**config.mk**
```make
export PLATFORM = ihp-sg13g2
export DESIGN_NAME = fifo_sync_param_flat
export DESIGN_NICKNAME = d
export VERILOG_FILES = /design/src/rtl/fifo_pkg.sv /design/src/rtl/fifo_sync_param_if.sv /design/src/rtl/fifo_sync_mem.sv /design/src/rtl/fifo_sync_param.sv /design/src/flat_wrapper.sv
export SDC_FILE = /design/constraint.sdc
export NUM_CORES = 1
export LEC_CHECK = 0
export BUFFER_PORTS_ARGS = -buffer_cell sg13g2_buf_2
export CORE_ASPECT_RATIO = 1.25
export CORE_MARGIN = 25
export CORE_UTILIZATION = 50
export CTS_CLUSTER_DIAMETER = 50
export DETAILED_ROUTE_END_ITERATION = 12
export PLACE_DENSITY_LB_ADDON = 0.3
export SLEW_MARGIN = 5
export SYNTH_ARGS = -nofsm -noshare
export SYNTH_HDL_FRONTEND = slang
export SYNTH_HIERARCHICAL = 1
export SYNTH_SLANG_ARGS = --single-unit
```
**constraint.sdc**
```tcl
create_clock -name clk -period 1.5 [get_ports clk]
set_input_delay 0.225 -clock clk [delete_from_list [all_inputs] [get_ports clk]]
set_output_delay 0.225 -clock clk [all_outputs]
set_load 0.05 [all_outputs]
```
**src/rtl/fifo_pkg.sv**
```systemverilog
// rtl/fifo_pkg.sv - shared FIFO package: depth-to-address helper and flag reset constants
// Purpose: common types and constants for the sync and async FIFO tops.
// Ports: none (package).
package fifo_pkg;

    // Smallest address width whose power of two covers the requested depth.
    function automatic int addr_size_for_depth(input int depth);
        int n;
        n = 0;
        while ((1 << n) < depth) begin
            n = n + 1;
        end
        return n;
    endfunction

    typedef struct packed {
        logic w_full;
        logic r_empty;
        logic almost_full;
        logic almost_empty;
        logic overflow;
        logic underflow;
    } fifo_flags_t;

    // Empty FIFO: almost_empty is always true at level 0 since the threshold is >= 0.
    localparam fifo_flags_t FIFO_FLAGS_RST = '{
        w_full:       1'b0,
        r_empty:      1'b1,
        almost_full:  1'b0,
        almost_empty: 1'b1,
        overflow:     1'b0,
        underflow:    1'b0
    };

endpackage

```
**src/rtl/fifo_sync_param_if.sv**
```systemverilog
// rtl/fifo_sync_param_if.sv - producer/consumer interface of the single-clock FIFO
// Purpose: bundles write, read, error-clear and status signals.
// Ports: master = producer/consumer side, slave = FIFO side.
interface fifo_sync_param_if #(
    parameter int MEMORY_WIDTH = 8,
    parameter int ADDRESS_SIZE = 4
);
    logic                    w_en;
    logic [MEMORY_WIDTH-1:0] wdata;
    logic                    r_en;
    logic                    err_clr;
    logic [MEMORY_WIDTH-1:0] rdata;
    logic                    w_full;
    logic                    r_empty;
    logic                    almost_full;
    logic                    almost_empty;
    logic [ADDRESS_SIZE:0]   level;
    logic                    overflow;
    logic                    underflow;

    modport master (
        output w_en, wdata, r_en, err_clr,
        input  rdata, w_full, r_empty, almost_full, almost_empty, level, overflow, underflow
    );

    modport slave (
        input  w_en, wdata, r_en, err_clr,
        output rdata, w_full, r_empty, almost_full, almost_empty, level, overflow, underflow
    );
endinterface

```
**src/rtl/fifo_sync_mem.sv**
```systemverilog
// rtl/fifo_sync_mem.sv - 1W/1R RAM with registered or asynchronous read
// Purpose: storage for fifo_sync_param; contents are never reset.
// Ports: clk, rst (clears the read register), w_en_i/w_addr_i/wdata_i write port,
//        r_en_i/r_addr_i read port, rdata_o read data.
module fifo_sync_mem #(
    parameter int MEMORY_WIDTH = 8,
    parameter int ADDRESS_SIZE = 4,
    parameter bit FWFT         = 1'b0
) (
    input  logic                    clk,
    input  logic                    rst,
    input  logic                    w_en_i,
    input  logic [ADDRESS_SIZE-1:0] w_addr_i,
    input  logic [MEMORY_WIDTH-1:0] wdata_i,
    input  logic                    r_en_i,
    input  logic [ADDRESS_SIZE-1:0] r_addr_i,
    output logic [MEMORY_WIDTH-1:0] rdata_o
);
    logic [MEMORY_WIDTH-1:0] mem_q [2**ADDRESS_SIZE];

    always_ff @(posedge clk) begin
        if (w_en_i) begin
            mem_q[w_addr_i] <= wdata_i;
        end
    end

    generate
        if (FWFT) begin : g_async_read
            // Head word is presented directly; read enable and reset have no role here.
            logic unused_fwft;
            assign unused_fwft = r_en_i ^ rst;
            assign rdata_o     = mem_q[r_addr_i];
        end else begin : g_reg_read
            logic [MEMORY_WIDTH-1:0] rdata_q;
            always_ff @(posedge clk or posedge rst) begin
                if (rst) begin
                    rdata_q <= '0;
                end else if (r_en_i) begin
                    rdata_q <= mem_q[r_addr_i];
                end
            end
            assign rdata_o = rdata_q;
        end
    endgenerate

endmodule

```
**src/rtl/fifo_sync_param.sv**
```systemverilog
// rtl/fifo_sync_param.sv - parametrised single-clock FIFO with level, thresholds and sticky errors
// Purpose: same-domain buffer between a producer and a consumer; registered or FWFT read.
// Ports: clk, rst (async, active-high), bus (slave modport: w_en, wdata, r_en, err_clr in;
//        rdata, w_full, r_empty, almost_full, almost_empty, level, overflow, underflow out).
module fifo_sync_param
    import fifo_pkg::*;
#(
    parameter int MEMORY_WIDTH    = 8,
    parameter int ADDRESS_SIZE    = 4,
    parameter int MEMORY_DEPTH    = 16,
    parameter int ALMOST_FULL_TH  = 14,
    parameter int ALMOST_EMPTY_TH = 2,
    parameter bit FWFT            = 1'b0
) (
    input  logic               clk,
    input  logic               rst,
    fifo_sync_param_if.slave   bus
);
    localparam int PW = ADDRESS_SIZE + 1;

    generate
        if (MEMORY_DEPTH != (1 << ADDRESS_SIZE) ||
            ADDRESS_SIZE != addr_size_for_depth(MEMORY_DEPTH)) begin : g_bad_depth
            $error("fifo_sync_param: MEMORY_DEPTH must equal 2**ADDRESS_SIZE");
        end
        if (ALMOST_FULL_TH <= ALMOST_EMPTY_TH) begin : g_bad_th_order
            $error("fifo_sync_param: ALMOST_FULL_TH must exceed ALMOST_EMPTY_TH");
        end
        if (ALMOST_FULL_TH < 1 || ALMOST_FULL_TH > MEMORY_DEPTH ||
            ALMOST_EMPTY_TH < 0 || ALMOST_EMPTY_TH > MEMORY_DEPTH - 1) begin : g_bad_th_range
            $error("fifo_sync_param: threshold out of range");
        end
    endgenerate

    logic [PW-1:0]           w_ptr_q, w_ptr_d;
    logic [PW-1:0]           r_ptr_q, r_ptr_d;
    logic [PW-1:0]           level_q, level_d;
    fifo_flags_t             flags_q, flags_d;
    logic                    wr_ok, rd_ok;
    logic [MEMORY_WIDTH-1:0] mem_rdata;

    always_comb begin
        // Acceptance uses the registered flags, so a full FIFO refuses the write even
        // when a read in the same cycle would free a slot.
        wr_ok   = bus.w_en & ~flags_q.w_full;
        rd_ok   = bus.r_en & ~flags_q.r_empty;
        w_ptr_d = w_ptr_q + PW'(wr_ok);
        r_ptr_d = r_ptr_q + PW'(rd_ok);
        // Extra pointer bit makes the modular difference cover 0..MEMORY_DEPTH.
        level_d = w_ptr_d - r_ptr_d;

        flags_d              = flags_q;
        flags_d.w_full       = (level_d == PW'(MEMORY_DEPTH));
        flags_d.r_empty      = (level_d == '0);
        flags_d.almost_full  = (level_d >= PW'(ALMOST_FULL_TH));
        flags_d.almost_empty = (level_d <= PW'(ALMOST_EMPTY_TH));
        // A new error wins over a concurrent clear.
        flags_d.overflow     = (flags_q.overflow  & ~bus.err_clr) | (bus.w_en & flags_q.w_full);
        flags_d.underflow    = (flags_q.underflow & ~bus.err_clr) | (bus.r_en & flags_q.r_empty);
    end

    always_ff @(posedge clk or posedge rst) begin
        if (rst) begin
            w_ptr_q <= '0;
            r_ptr_q <= '0;
            level_q <= '0;
            flags_q <= FIFO_FLAGS_RST;
        end else begin
            w_ptr_q <= w_ptr_d;
            r_ptr_q <= r_ptr_d;
            level_q <= level_d;
            flags_q <= flags_d;
        end
    end

    fifo_sync_mem #(
        .MEMORY_WIDTH (MEMORY_WIDTH),
        .ADDRESS_SIZE (ADDRESS_SIZE),
        .FWFT         (FWFT)
    ) u_mem (
        .clk      (clk),
        .rst      (rst),
        .w_en_i   (wr_ok),
        .w_addr_i (w_ptr_q[ADDRESS_SIZE-1:0]),
        .wdata_i  (bus.wdata),
        .r_en_i   (rd_ok),
        .r_addr_i (r_ptr_q[ADDRESS_SIZE-1:0]),
        .rdata_o  (mem_rdata)
    );

    // In FWFT mode the RAM output is stale or uninitialised while empty; present zero instead.
    assign bus.rdata        = (FWFT && flags_q.r_empty) ? '0 : mem_rdata;
    assign bus.level        = level_q;
    assign bus.w_full       = flags_q.w_full;
    assign bus.r_empty      = flags_q.r_empty;
    assign bus.almost_full  = flags_q.almost_full;
    assign bus.almost_empty = flags_q.almost_empty;
    assign bus.overflow     = flags_q.overflow;
    assign bus.underflow    = flags_q.underflow;

endmodule
```
**src/flat_wrapper.sv**
```systemverilog
// flat-port wrapper written by rule: the top's interface ports become plain ports
module fifo_sync_param_flat import fifo_pkg::*;
#(
    parameter int MEMORY_WIDTH    = 8,
    parameter int ADDRESS_SIZE    = 4,
    parameter int MEMORY_DEPTH    = 16,
    parameter int ALMOST_FULL_TH  = 14,
    parameter int ALMOST_EMPTY_TH = 2,
    parameter bit FWFT            = 1'b0
)
  (clk, rst, bus_w_en, bus_wdata, bus_r_en, bus_err_clr, bus_rdata, bus_w_full, bus_r_empty, bus_almost_full, bus_almost_empty, bus_level, bus_overflow, bus_underflow);
  fifo_sync_param_if #(.MEMORY_WIDTH(MEMORY_WIDTH), .ADDRESS_SIZE(ADDRESS_SIZE)) bus_i ();
  input  logic clk;
  input  logic rst;
  input wire logic [$bits(bus_i.w_en)-1:0] bus_w_en;
  input wire logic [$bits(bus_i.wdata)-1:0] bus_wdata;
  input wire logic [$bits(bus_i.r_en)-1:0] bus_r_en;
  input wire logic [$bits(bus_i.err_clr)-1:0] bus_err_clr;
  output wire logic [$bits(bus_i.rdata)-1:0] bus_rdata;
  output wire logic [$bits(bus_i.w_full)-1:0] bus_w_full;
  output wire logic [$bits(bus_i.r_empty)-1:0] bus_r_empty;
  output wire logic [$bits(bus_i.almost_full)-1:0] bus_almost_full;
  output wire logic [$bits(bus_i.almost_empty)-1:0] bus_almost_empty;
  output wire logic [$bits(bus_i.level)-1:0] bus_level;
  output wire logic [$bits(bus_i.overflow)-1:0] bus_overflow;
  output wire logic [$bits(bus_i.underflow)-1:0] bus_underflow;
  assign bus_i.w_en = bus_w_en;
  assign bus_i.wdata = bus_wdata;
  assign bus_i.r_en = bus_r_en;
  assign bus_i.err_clr = bus_err_clr;
  assign bus_rdata = bus_i.rdata;
  assign bus_w_full = bus_i.w_full;
  assign bus_r_empty = bus_i.r_empty;
  assign bus_almost_full = bus_i.almost_full;
  assign bus_almost_empty = bus_i.almost_empty;
  assign bus_level = bus_i.level;
  assign bus_overflow = bus_i.overflow;
  assign bus_underflow = bus_i.underflow;
  fifo_sync_param #(.MEMORY_WIDTH(MEMORY_WIDTH), .ADDRESS_SIZE(ADDRESS_SIZE), .MEMORY_DEPTH(MEMORY_DEPTH), .ALMOST_FULL_TH(ALMOST_FULL_TH), .ALMOST_EMPTY_TH(ALMOST_EMPTY_TH), .FWFT(FWFT)) u_core (.clk(clk), .rst(rst), .bus(bus_i));
endmodule
```
* Word level (Yosys, flattened, before mapping)
Memories as Yosys holds them, arrays and structs flattened. A register that Yosys moved wholly into a read port is not among the register bits.
Index checks and enable logic that the tools add are counted.
** Operators by class
- Add/subtract/negate cells :: 3
- $mul :: 0
- Div/mod/pow operators :: 0
- Magnitude comparators :: 2
- Equality and inequality tests :: 1
- Shifts and indexed selects :: 0
- Muxes and demuxes :: 2
- Bitwise gates (word level) :: 11
- Reduce and logical (&&, ||, !) cells :: 1
** Operators with widths (count)
- 5-bit by 1-bit adder with 5-bit output :: 2
- 1-bit AND :: 6
- 5-bit equality test (second input constant) :: 1
- 5-bit by 4-bit greater-or-equal comparator with 1-bit output (second input constant) :: 1
- 5-bit by 2-bit less-or-equal comparator with 1-bit output (second input constant) :: 1
- 5-bit logical NOT :: 1
- 5-bit subtractor :: 1
- 1-bit NOT :: 3
- 1-bit two-way mux :: 2
- 1-bit OR :: 2
** Storage, ports and cells
- Register bits after elaboration :: 21
- Bits in latches :: 0
- RAM bits :: 128
- Bits in read-only memories :: 0
- Logic and storage cells :: 30
- Memories kept :: 1
** Memory list
- u_core.u_mem.mem_q :: depth 16, bits a word 8, rd ports 1, clocked after memory_dff 1, write ports 1, RTL line fifo_sync_mem.sv:19 : logic [MEMORY_WIDTH-1:0] mem_q [2**ADDRESS_SIZE];

* Longest topological paths before layout
Gate-level depths: netlist of the first run.
- Depth after elaboration :: 5
- Gate-level depth with buffers :: 9
- Gate-level depth less buffers :: 9

* Modules after synthesis
The synthesis of the first run kept the hierarchy.
** By module, submodules not included
- fifo_sync_mem :: times used 1, cells an instance 416, area an instance 11724.4 um^2, seq. area each 6662.5 um^2
- fifo_sync_param :: times used 1, cells an instance 122, area an instance 2021.2 um^2, seq. area each 1028.8 um^2

* Worst setup path before layout of the first run
Ideal clock, no wire load.
- Path type :: register -> register
- From :: register u_core.flags_q, in the netlist u_core/bus.w_full
- To :: register u_core.flags_q, in the netlist u_core/bus.almost_full
- Library setup time :: 119 ps
- Arrival time :: 1421 ps
- Data required time :: 1381 ps
- Path slack :: -40 ps
- Cell stages (with the launch flop) :: 9
- Path through :: dfrbpq_1 > nand3b_1 > o21ai_1 > and3_2 > nor2_2 > a221oi_1 > o21ai_1 > and3_1 > a21o_1
** RTL lines
- from (decl) :: RTL line fifo_sync_param.sv:38 : fifo_flags_t flags_q, flags_d;
- from (signal assigned) :: RTL line fifo_sync_param.sv:72 : flags_q <= flags_d;

==> key figures, run 1 <==
Drt
  – WL per Instance: around 30 microns
  – Final wirelength: 24.83 mm
  – First DRT Iteration DRCs: 210
  – DRC viols: 0
  – DR vias/cell: a little over 6
  – Metal2 WL: 13.83 mm
  – Metal4 wire len: 884 microns
  – Vias: 4,940
  – Metal3 WL: 10.10 mm
  – Post-route ant nets: 0
  – Drt pass-1 iters: 4

Floorplanning
  – Core Footprint: 0.02682 sq mm
  – Die W: around 200 microns
  – Die H: 235.4 microns
  – Std-Cell Rows: 48
  – Die footprint: roughly 0.047 sq mm
  – Tap Count: 0
  – IO Pins: 32
  – Initial Util: 51.24%

Placement
  – DP Wirelength: 17.59 mm
  – Placed cells: 732
  – Setup WS pre-CTS: -197.8 ps
  – GP Congestion: 0.5468
  – PortBufs: 31

Clock network
  – H-tree levels: 5
  – Num CTS Buffers: 49
  – Clock transition at the registers of the reported paths: 30 ps
  – CTS Buffer Depth: 3
  – Hold buffer count at CTS: 0
  – CTS tree: built
  – Clock Sinks: ~160
  – Worst-skew pair later-pin latency: 370 ps
  – CTS root buf: buf_8

STA
  – Hold Slack: between 80 and 90 ps
  – Worst-margin pin slew: a little over 300 ps
  – Fin crit share: 112.3%
  – RSZ-0062 raised after global routing: true
  – Slew Limit Fails: 0
  – Skew final: 12.36 ps
  – TNS Setup: -520.3 ps
  – Worst slew margin: between 80% and 90%
  – Fmax: 593.5 MHz
  – Final WS setup: -185.0 ps
  – Fin crit period: 1685 ps
  – Setup violators final: 6
  – Max-fanout violation count: 1
  – Hold Fails Final Rpt: 0

Min path
  – Worst Hold Class: primary input to flop

Setup path
  – Critical path class: flop to flop
  – Arrival @ worst endpoint: 1930 ps
  – Most used cell, CP: buf_1
  – Crit path max-delay cell type: o21ai_1
  – Worst Path Required: 1740 ps
  – Worst setup SP type: flop
  – CP max stage delay: 240 ps
  – CP Max Fanout: 5
  – Worst path cell trace: nand3b_1 > o21ai_1 > buf_1 > and3_2 > nor4_2 > a221oi_1 > buf_2 > buf_1 > a21oi_1 > a21o_1
  – CP Capture Type: flop

Synth
  – Mapped Cells: 538
  – Mux contribution to synthesized area: around 29%
  – Seq/Total Area, Yosys: 55.95%
  – Yosys reg bits: 157
  – Simple-Gate Fraction of Synth Area: 5.425%
  – Largest family of logic cells by synthesized area: multiplexers
  – Syn Area/Cell: 25.55 sq um
  – Synth cell types: 36
  – Synth warnings: 5
  – Post-Syn Area: 0.01375 sq mm
  – XOR/XNOR share of the synthesized area: 1.478%
  – Compound-cell area share of the yosys netlist: 2.638%

Global route
  – Largest net degree at the start of global routing: 17
  – Grt total ovfl: 0
  – Antenna violations before repair: 0
  – GRT Resource Usage Total: approximately 7%
  – First-pass GRT wire length: approximately 38 mm
  – Vias in the first global route: 5,318

Run status
  – Status: finished with violations
  – Failing checks: max-fanout violations, negative setup slack

Cells and area
  – Most frequent cells in the layout: mux2_1 (160), dfrbpq_1 (153), tiehi (128)
  – Layout fillers: between 1,000 and 1,500
  – Commonest non-fill, non-tap cell in the layout: mux2_1
  – Share of cells above drive strength 1: a little under a fifth
  – Post-Layout Cell Count: approximately 800
  – Final Net Count: 826
  – P&R area growth vs syn: 22.95%
  – Inserted Diodes: 0

Run
  – Max cap viols: 0

Pwr
  – P_leak: 754.7 nW
  – Pwr/cell area: 1206 mW/mm^2
  – Peak supply drop: 32.78 mV
  – Post-layout total power: around 0.020 W
report_power, final:
part	switching, W	internal, W
Combinational	0.00310	0.00359
Sequential	0.000685	0.00844
Clock	0.00139	0.00317
Total	0.00518	0.0152
logic make-up (layout without fill, tap and decap cells):
kind of cell / count (synthesis) / in the layout
compound gates: 34 / 34
xor+xnor: 14 / 14
buf+inv: 68 / 218
flops: 157 / 157
mux: 188 / 188
other cells: 1 / 128
simple gates: 76 / 76
area by class of cell:
cell class / count / area [sq um] / area share, %
Sequential cell: 157 / 7699 / 45.55
Multi-Input combinational cell: 312 / 5336 / 31.57
Clock buffer: 50 / 1511 / 8.943
Timing Repair Buffer: 143 / 1288 / 7.622
Tie cell: 128 / 929.0 / 5.497
Inverter: 22 / 121.6 / 0.7193
Clock inverter: 3 / 16.33 / 0.09662
registers in the layout, indices dropped and copies added, names as in the netlist:
name	flops
u_core/w_ptr_q	5
u_core/bus.r_empty	1
u_core/bus.almost_empty	1
u_core/bus.underflow	1
u_core/bus.overflow	1
u_core/bus.almost_full	1
u_core/r_ptr_q	5
u_core/bus.level	5
u_core/u_mem/rdata_o	8
u_core/bus.w_full	1
u_core/u_mem/mem_q	128
through the flow:
step,utilization (%),area [sq um]
after floorplan,-,14670
after global placement,56.19,15070
after detailed placement,56.19,15070
after CTS,62.26,16700
after global routing,63.01,16900
final,63.01,16900
critical path, delay by kind of cell (launching register included):
kind | cells | cell delay [ps]
AOI/OAI and AO/OA | 4 | 620
and+or+nand+nor | 3 | 360
DFF | 1 | 210
buffers and inverters | 3 | 360
cells in the mapped netlist (all sizes together):
| library cell | instances | area (sq um) |
|---|---|---|
| nor2b | 5 | 56.25 |
| a21o | 5 | 63.50 |
| mux4 | 28 | 1067 |
| nand2 | 14 | 108.9 |
| xnor2 | 8 | 116.1 |
| and3 | 2 | 25.40 |
| a21oi | 7 | 68.95 |
| inv | 22 | 119.8 |
| o21ai | 11 | 99.79 |
| nor2 | 22 | 174.2 |
| nand3b | 4 | 50.80 |
| and2 | 4 | 36.29 |
| buf | 46 | 645.9 |
| nor4 | 2 | 21.77 |
| nand2b | 4 | 52.62 |
| nand4 | 3 | 32.66 |
| and4 | 1 | 14.52 |
| tiehi | 1 | 7.258 |
| nor3 | 7 | 99.79 |
| mux2 | 160 | 2903 |
| dfrbpq | 157 | 7691 |
| xor2 | 6 | 87.09 |
| a221oi | 3 | 43.55 |
| nand3 | 8 | 72.58 |
| a22oi | 8 | 86.79 |
routing by layer:
layer,track usage [%],part of all wire (%),vias to the layer above
Metal1,-,-,2512
Metal2,18.89,56,2304
Metal3,10.67,41,122
Metal4,0.2003,3.6,2
Metal5,0,0.024,-
path summary, 6_finish.rpt:
path                                         start                 endpoint  slack, ps  cells after the start
setup / recovery                 u_core/bus.w_full   u_core/bus.almost_full       -180                     10
hold reg to reg            u_core/u_mem/rdata_o[3]  u_core/u_mem/rdata_o[3]        290                      2
max in group asynchronous                      rst     u_core/bus.underflow        970                      3
min in group asynchronous                      rst        u_core/w_ptr_q[1]        240                      2
setup reg to reg                 u_core/bus.w_full   u_core/bus.almost_full       -180                     10
hold / removal                         bus_err_clr     u_core/bus.underflow         90                      3
what timing repair did:
action	4_1_cts	5_1_grt
gates resized for setup	6	16
pin swaps	7	14
endpoints found under the setup margin	5	6
cloned	0	0
setup buffers	11	19
No activity file was read; power rests on OpenSTA's default activity.
==> run 2: changes to the inputs <==
- ABC_AREA: default -> 1
==> key figures, run 2 <==
Synth
  – Synth cell count leaders: nand2_1 (311), dfrbpq_1 (157), o21ai_1 (118)
  – Post-Syn Area: 0.01440 sq mm (+4.8%)
  – Area leader, netlist: dfrbpq_1
  – Synth top area cells: dfrbpq_1 (53%), nand2_1 (16%), o21ai_1 (7.4%), nand3_1 (4.8%), inv_1 (2.6%)
  – Mapped Cells: 940 (+75%)
  – Synth warnings: 5 (unchanged)
  – Syn Area/Cell: 15.32 sq um (-40%)
  – Ys flop type: dfrbpq_1
  – Yosys reg bits: 157 (unchanged)
  – Post-synth top area share: 53.39% (-2.6 points)
  – Seq/Total Area, Yosys: 53.39% (-2.6 points)
  – Synth cell types: 29 (-19%)
  – Count leader, synth: nand2_1

Cells and area
  – Commonest non-fill, non-tap cell in the layout: nand2_1
  – Most frequent cells in the layout: nand2_1 (309), dfrbpq_1 (155), tiehi (128)
  – P&R area growth vs syn: 20.14%
  – Final Net Count: 1,211 (+47%)
  – Register name with the most flops: u_core/u_mem/mem_q
  – Layout fillers: 1,466 (+19%)
  – Inserted Diodes: 0 (unchanged)
  – Share of cells above drive strength 1: 13.68% (-5.0 points)
  – Max reg flops: 128 (unchanged)
  – Post-Layout Cell Count: 1,199 (+47%)

Global route
  – GR Layer Usage Metal3: 10.37% (-0.31 points)
  – Metal4 usage: 0.2518% (+0.051 points)
  – Largest net degree at the start of global routing: 17 (unchanged)
  – GRT Max-Usage Layer: Metal2
  – Metal2 Usage GRT: 20.23% (+1.3 points)
  – GRT Resource Usage Total: 7.427% (+0.22 points)
  – Grt total ovfl: 0 (unchanged)
  – First-pass GRT wire length: 42.31 mm (+11%)
  – Vias in the first global route: 6,631 (+25%)
  – Antenna violations before repair: 0 (unchanged)

Clock network
  – Clock transition at the registers of the reported paths: 30 ps (about the same)
  – H-tree levels: 5 (unchanged)
  – Worst-skew pair later-pin latency: 370 ps (about the same)
  – CTS Buffer Depth: 3 (unchanged)
  – CTS tree: built
  – CTS root buf: buf_8
  – Clock Sinks: 157 (unchanged)
  – Num CTS Buffers: 49 (unchanged)

STA
  – Max-fanout violation count: 1 (unchanged)
  – Setup violators final: 0 (-6)
  – Slew Limit Fails: 0 (unchanged)
  – Fin crit period: 1366 ps (-318.9 ps)
  – Worst slew margin: 89.24% (+1.4 points)
  – Skew final: 8.050 ps (-4.311 ps)
  – Fin crit share: 91.07% (-21 points)
  – Hold Fails Final Rpt: 0 (unchanged)
  – TNS Setup: 0 ps (+520.3 ps)
  – Worst-margin pin slew: 269.7 ps (-35.29 ps)
  – Final WS setup: 133.9 ps (+318.9 ps)
  – Fmax: 732.0 MHz (+23%)

Run status
  – Status: finished with violations
  – Failing checks: max-fanout violations

Drt
  – DRC viols: 0 (unchanged)
  – DR vias/cell: 5.535 (-8.7%)
  – Drt pass-1 iters: 5 (+1)
  – Final wirelength: 26.80 mm (+8.0%)
  – WL per Instance: 22.35 microns (-27%)
  – Vias: 6,636 (+34%)
  – First DRT Iteration DRCs: 494 (+140%)
  – Post-route ant nets: 0 (unchanged)

Setup path
  – Worst Path Required: 1750 ps (about the same)
  – Arrival @ worst endpoint: 1610 ps (-320 ps)
  – Critical path class: flop to flop
  – CP Max Fanout: 7 (+2)
  – Worst setup SP type: flop
  – CP Capture Type: flop

Floorplanning
  – Die W: 201.8 microns (+1.8%)
  – Tap Count: 0 (unchanged)
  – Std-Cell Rows: 49 (+2.1%)
  – Die H: 239.8 microns (+1.9%)
  – Initial Util: 51.44% (+0.19 points)
  – IO Pins: 32 (unchanged)
  – Core Footprint: 0.02801 sq mm (+4.4%)
  – Die footprint: 0.04839 sq mm (+3.7%)

Pwr
  – Clock network fraction of total power: 23.7% (+1.3 points)
  – NetSw: 0.005652 W (+9.1%)
  – Pwr/cell area: 1117 mW/mm^2 (-7.4%)
  – Peak supply drop: 25.29 mV (-23%)
  – Sw Ratio: 29.24% (+3.8 points)
  – Logic gate share of total power: 29.4% (-3.4 points)
  – Sequential share of power: 46.9% (+2.1 points)
  – P_leak: 772.4 nW (+2.3%)
  – Internal power: 0.01368 W (-10%)

Placement
  – Setup WS pre-CTS: 56.07 ps (+253.9 ps)
  – Placed cells: 1,139 (+56%)
  – PortBufs: 31 (unchanged)
  – DP Wirelength: 20.30 mm (+15%)
  – GP Congestion: 0.4618 (-16%)

Min path
  – Worst Hold Class: primary input to flop

Run
  – Max cap viols: 0 (unchanged)
[run 2: changes by cell type after synthesis, sizes merged, moves of 26 or more]
cell   before  now
nand2      14  331
inv        22   74
nand3       8   76
a21oi       7   33
o21ai      11  118
mux4       28    0
mux2      160    0
[run 2: worst max-delay path: stages (launching register included)]
cell      delay (ps)
dfrbpq_1         280
buf_1            160
buf_2            130
buf_1            150
nand2_1           70
nand3_1           70
nand2_1           60
nand2_1           40
nand3_1          120
nand2_1           70
nand2_1           70
nand2_1           40
[run 2: final cells by class]
| class | count | area, sq um | share of cell area (%) |
|---|---|---|---|
| sequential | 157 | 7695 | 44.46 |
| inverter | 74 | 431.8 | 2.495 |
| clock buffer | 49 | 1504 | 8.692 |
| timing repair buffer | 133 | 1208 | 6.983 |
| multi-input combinational | 655 | 5521 | 31.90 |
| clock inverter | 3 | 16.33 | 0.09436 |
| tie | 128 | 929.0 | 5.368 |
[run 2: path summary, 6_finish.rpt]
| check | from | to | slack, ps | cells past startpoint |
|---|---|---|---|---|
| hold reg to reg | u_core/u_mem/mem_q[12][4] | u_core/u_mem/mem_q[12][4] | 290 | 2 |
| setup / recovery | u_core/r_ptr_q[2] | u_core/u_mem/rdata_o[5] | 130 | 11 |
| max in group asynchronous | rst | u_core/r_ptr_q[4] | 1000 | 3 |
| setup reg to reg | u_core/r_ptr_q[2] | u_core/u_mem/rdata_o[5] | 130 | 11 |
| hold / removal | bus_wdata[7] | u_core/u_mem/mem_q[13][7] | 60 | 3 |
| min in group asynchronous | rst | u_core/r_ptr_q[0] | 210 | 2 |
[run 2: repair_timing]
item,in CTS,in global routing
hold buffers,6,0
setup buffers,0,2
gates resized for setup,0,5
setup endpoints to repair,0,5
endpoints found under the hold margin,7,0
[run 2: metal layers]
layer   vias to the layer above  routed length, microns
Metal1                     3508                       -
Metal4                        4                    1106
Metal3                      160                   10200
Metal2                     2964                   15430
Metal5                        -                      62
[run 2: cells by family (layout without fill, tap and decap cells)]
group | Yosys count | in the layout | synth area share (%)
AO/OA/AOI/OAI | 151 | 151 | 9.623
XOR/XNOR | 11 | 11 | 1.108
buffers and inverters | 127 | 259 | 8.326
flip-flops | 157 | 157 | 53.39
other | 1 | 128 | 0.05038
AND/OR/NAND/NOR | 493 | 493 | 27.50
[run 2: power groups by stage]
| stage | clock network (W) | registers (W) | logic [W] |
|---|---|---|---|
| finish | 0.00457 | 0.00907 | 0.00568 |
| global route | 0.00479 | 0.00922 | 0.00640 |
| CTS | 0.00460 | 0.00908 | 0.00564 |
| detailed placement | 0 | 0.00911 | 0.00559 |
| global placement | 0 | 0.00907 | 0.00547 |
| floorplan | 0 | 0.00922 | 0.00406 |
[run 2: stage by stage]
stage          hold slack, ps  total power, W  utilization [%]  instance area, sq um
2_1_floorplan           265.0         0.01328                -                 15330
3_3_place_gp            274.6         0.01454            55.87                 15650
3_5_place_dp            280.4         0.01471            55.87                 15650
4_1_cts                 29.76         0.01933            61.65                 17270
5_1_grt                 33.03         0.02041            61.79                 17310
6_report                57.40         0.01933            61.79                 17310
==> run 3: changes to the inputs <==
- SETUP_SLACK_MARGIN: default -> 0.15
==> key figures, run 3 (synthesized netlist as in run 2, its figures left out) <==
Run status
  – Status: finished with violations
  – Failing checks: max-fanout violations

Floorplanning
  – Tap Count: 0 (unchanged)
  – Std-Cell Rows: 49 (unchanged)
  – Core Footprint: 0.02801 sq mm (unchanged)
  – Die footprint: 0.04839 sq mm (unchanged)
  – Die W: 201.8 microns (unchanged)
  – Initial Util: 51.44% (unchanged)
  – Die H: 239.8 microns (unchanged)
  – IO Pins: 32 (unchanged)

STA
  – Fmax: 735.9 MHz (+0.53%)
  – RSZ-0062 raised after global routing: true
  – Skew final: 8.185 ps (+0.1352 ps)
  – Fin crit share: 90.59% (-0.48 points)
  – Fin crit period: 1359 ps (-7.262 ps)
  – Worst-margin pin slew: 268.7 ps (-0.9882 ps)
  – Slew Limit Fails: 0 (unchanged)
  – TNS Setup: 0 ps (unchanged)
  – Hold Fails Final Rpt: 0 (unchanged)
  – Max-fanout violation count: 1 (unchanged)
  – Worst slew margin: 89.28% (about the same)
  – Setup violators final: 0 (unchanged)

Drt
  – First DRT Iteration DRCs: 518 (+4.9%)
  – WL per Instance: 22.37 microns (about the same)
  – Metal4 wire len: 1.270 mm (+15%)
  – Post-route ant nets: 0 (unchanged)
  – DRC viols: 0 (unchanged)
  – Final wirelength: 26.89 mm (+0.35%)
  – Metal2 WL: 15.36 mm (-0.49%)
  – Vias: 6,664 (+0.42%)
  – Drt pass-1 iters: 5 (unchanged)
  – Metal3 WL: 10.27 mm (+0.66%)
  – DR vias/cell: 5.544 (+0.17%)

Clock network
  – Num CTS Buffers: 49 (unchanged)
  – Worst-skew pair later-pin latency: 370 ps (about the same)
  – CTS tree: built
  – CTS root buf: buf_8
  – Clock transition at the registers of the reported paths: 30 ps (about the same)
  – CTS Buffer Depth: 3 (unchanged)
  – H-tree levels: 5 (unchanged)
  – Clock Sinks: 157 (unchanged)

Global route
  – Antenna violations before repair: 0 (unchanged)
  – First-pass GRT wire length: 42.43 mm (+0.29%)
  – Grt total ovfl: 0 (unchanged)
  – GRT Resource Usage Total: 7.447% (+0.020 points)
  – Largest net degree at the start of global routing: 17 (unchanged)
  – Vias in the first global route: 6,641 (+0.15%)

Cells and area
  – Most frequent cells in the layout: nand2_1 (306), dfrbpq_1 (152), tiehi (128)
  – Commonest non-fill, non-tap cell in the layout: nand2_1
  – Inserted Diodes: 0 (unchanged)
  – Post-Layout Cell Count: 1,202 (+0.25%)
  – Sequential Area: 0.007700 sq mm (about the same)
  – P&R area growth vs syn: 20.63%
  – Layout fillers: 1,453 (-0.89%)
  – Final Net Count: 1,214 (+0.25%)
  – Multi-input gate area: 0.005545 sq mm (+0.43%)
  – Register name with the most flops: u_core/u_mem/mem_q
  – Share of cells above drive strength 1: 14.89% (+1.2 points)
  – Max reg flops: 128 (unchanged)
  – Fin area: 0.01738 sq mm (+0.41%)

Placement
  – PortBufs: 31 (unchanged)
  – Dpl cell area: 0.01565 sq mm (unchanged)
  – Placed cells: 1,139 (unchanged)
  – GP Congestion: 0.4618 (unchanged)
  – DP Wirelength: 20.30 mm (unchanged)

Setup path
  – CP Max Fanout: 4 (-3)
  – RR Startpoint: u_core/bus.r_empty
  – Worst setup SP type: flop
  – Critical path class: flop to flop
  – Worst R2R Path Depth: 10 (-1)
  – CP Capture Type: flop
  – RR Endpoint: u_core/bus.w_full
  – Arrival @ worst endpoint: 1600 ps (about the same)
  – Reg2reg setup slack: 140 ps (about the same)
  – Worst Path Required: 1740 ps (about the same)

Min path
  – Hold path depth: 3 (unchanged)
  – Worst Hold Class: primary input to flop
  – HP Start: bus_wdata[7]
  – Hold path endpoint: u_core/u_mem/mem_q[13][7]

Pwr
  – Pwr/cell area: 1120 mW/mm^2 (+0.29%)
  – Peak supply drop: 25.33 mV (+0.15%)
  – Post-layout total power: 0.01947 W (+0.70%)
  – P_leak: 771.0 nW (-0.18%)

Run
  – Max cap viols: 0 (unchanged)
run 3: cell count changes in the layout (fill, tap and decap cells not counted), moves of 3 or more:
| cell | delta |
|---|---|
| dfrbpq_1 | -3 |
| dfrbpq_2 | +3 |
| nand2_1 | -3 |
| nand2_2 | +3 |
| buf_2 | +6 |
| buf_1 | -3 |
run 3: worst max-delay path by stage:
stage / to / from / cells after the start / slack (ps)
3_5_place_dp: u_core/bus.w_full / bus_r_en / 10 / 60
5_1_grt: u_core/bus.w_full / u_core/bus.r_empty / 10 / -1
4_1_cts: u_core/bus.w_full / u_core/r_ptr_q[0] / 9 / 150
2_1_floorplan: u_core/bus.w_full / u_core/bus.w_full / 11 / 160
3_3_place_gp: u_core/bus.w_full / bus_w_en / 10 / 90
6_report: u_core/bus.w_full / u_core/bus.r_empty / 10 / 140
run 3: worst max-delay path, cell delays in order, from the launching register on:
cell	delay, ps
dfrbpq_2	210
nand3_1	160
buf_1	110
xnor2_1	120
nand2_1	110
a21oi_2	100
nand2_1	70
nand2_1	80
nand3_1	110
nor2_2	80
nor2b_1	90
run 3: cell type report:
type	instances	share of cell area, %
clock inverters	3	0.09398
repair buffers	136	7.194
tie cells	128	5.346
clock buffers	49	8.656
multi-input cells	655	31.91
inverters	74	2.485
flip-flops and latches	157	44.31
run 3: repair_timing:
item / 4_1_cts / 5_1_grt
setup endpoints to repair: 8 / 31
endpoints found under the hold margin: 7 / 0
hold buffers: 6 / 0
setup buffers: 2 / 3
pin swaps: 4 / 8
resized for setup: 4 / 17
run 3: power by group:
group          internal (W)  switching [W]
combinational       0.00218        0.00363
sequential          0.00840       0.000677
clock               0.00316        0.00141
run 3: metal layers:
metal / vias up / track usage (%) / share of wire, %
Metal2: 2959 / 20.30 / 57
Metal1: 3514 / - / -
Metal3: 191 / 10.38 / 38
Metal5: - / 0 / 0
Metal4: 0 / 0.2518 / 4.7
run 3: per-stage QoR:
stage	utilization [%]	setup WS (ps)	hold slack (ps)
after global routing	62.05	-1.300	33.30
after CTS	61.78	145.2	29.76
after floorplan	-	163.5	265.0
after global placement	55.87	86.80	274.6
final	62.05	141.2	57.76
after detailed placement	55.87	56.07	280.4
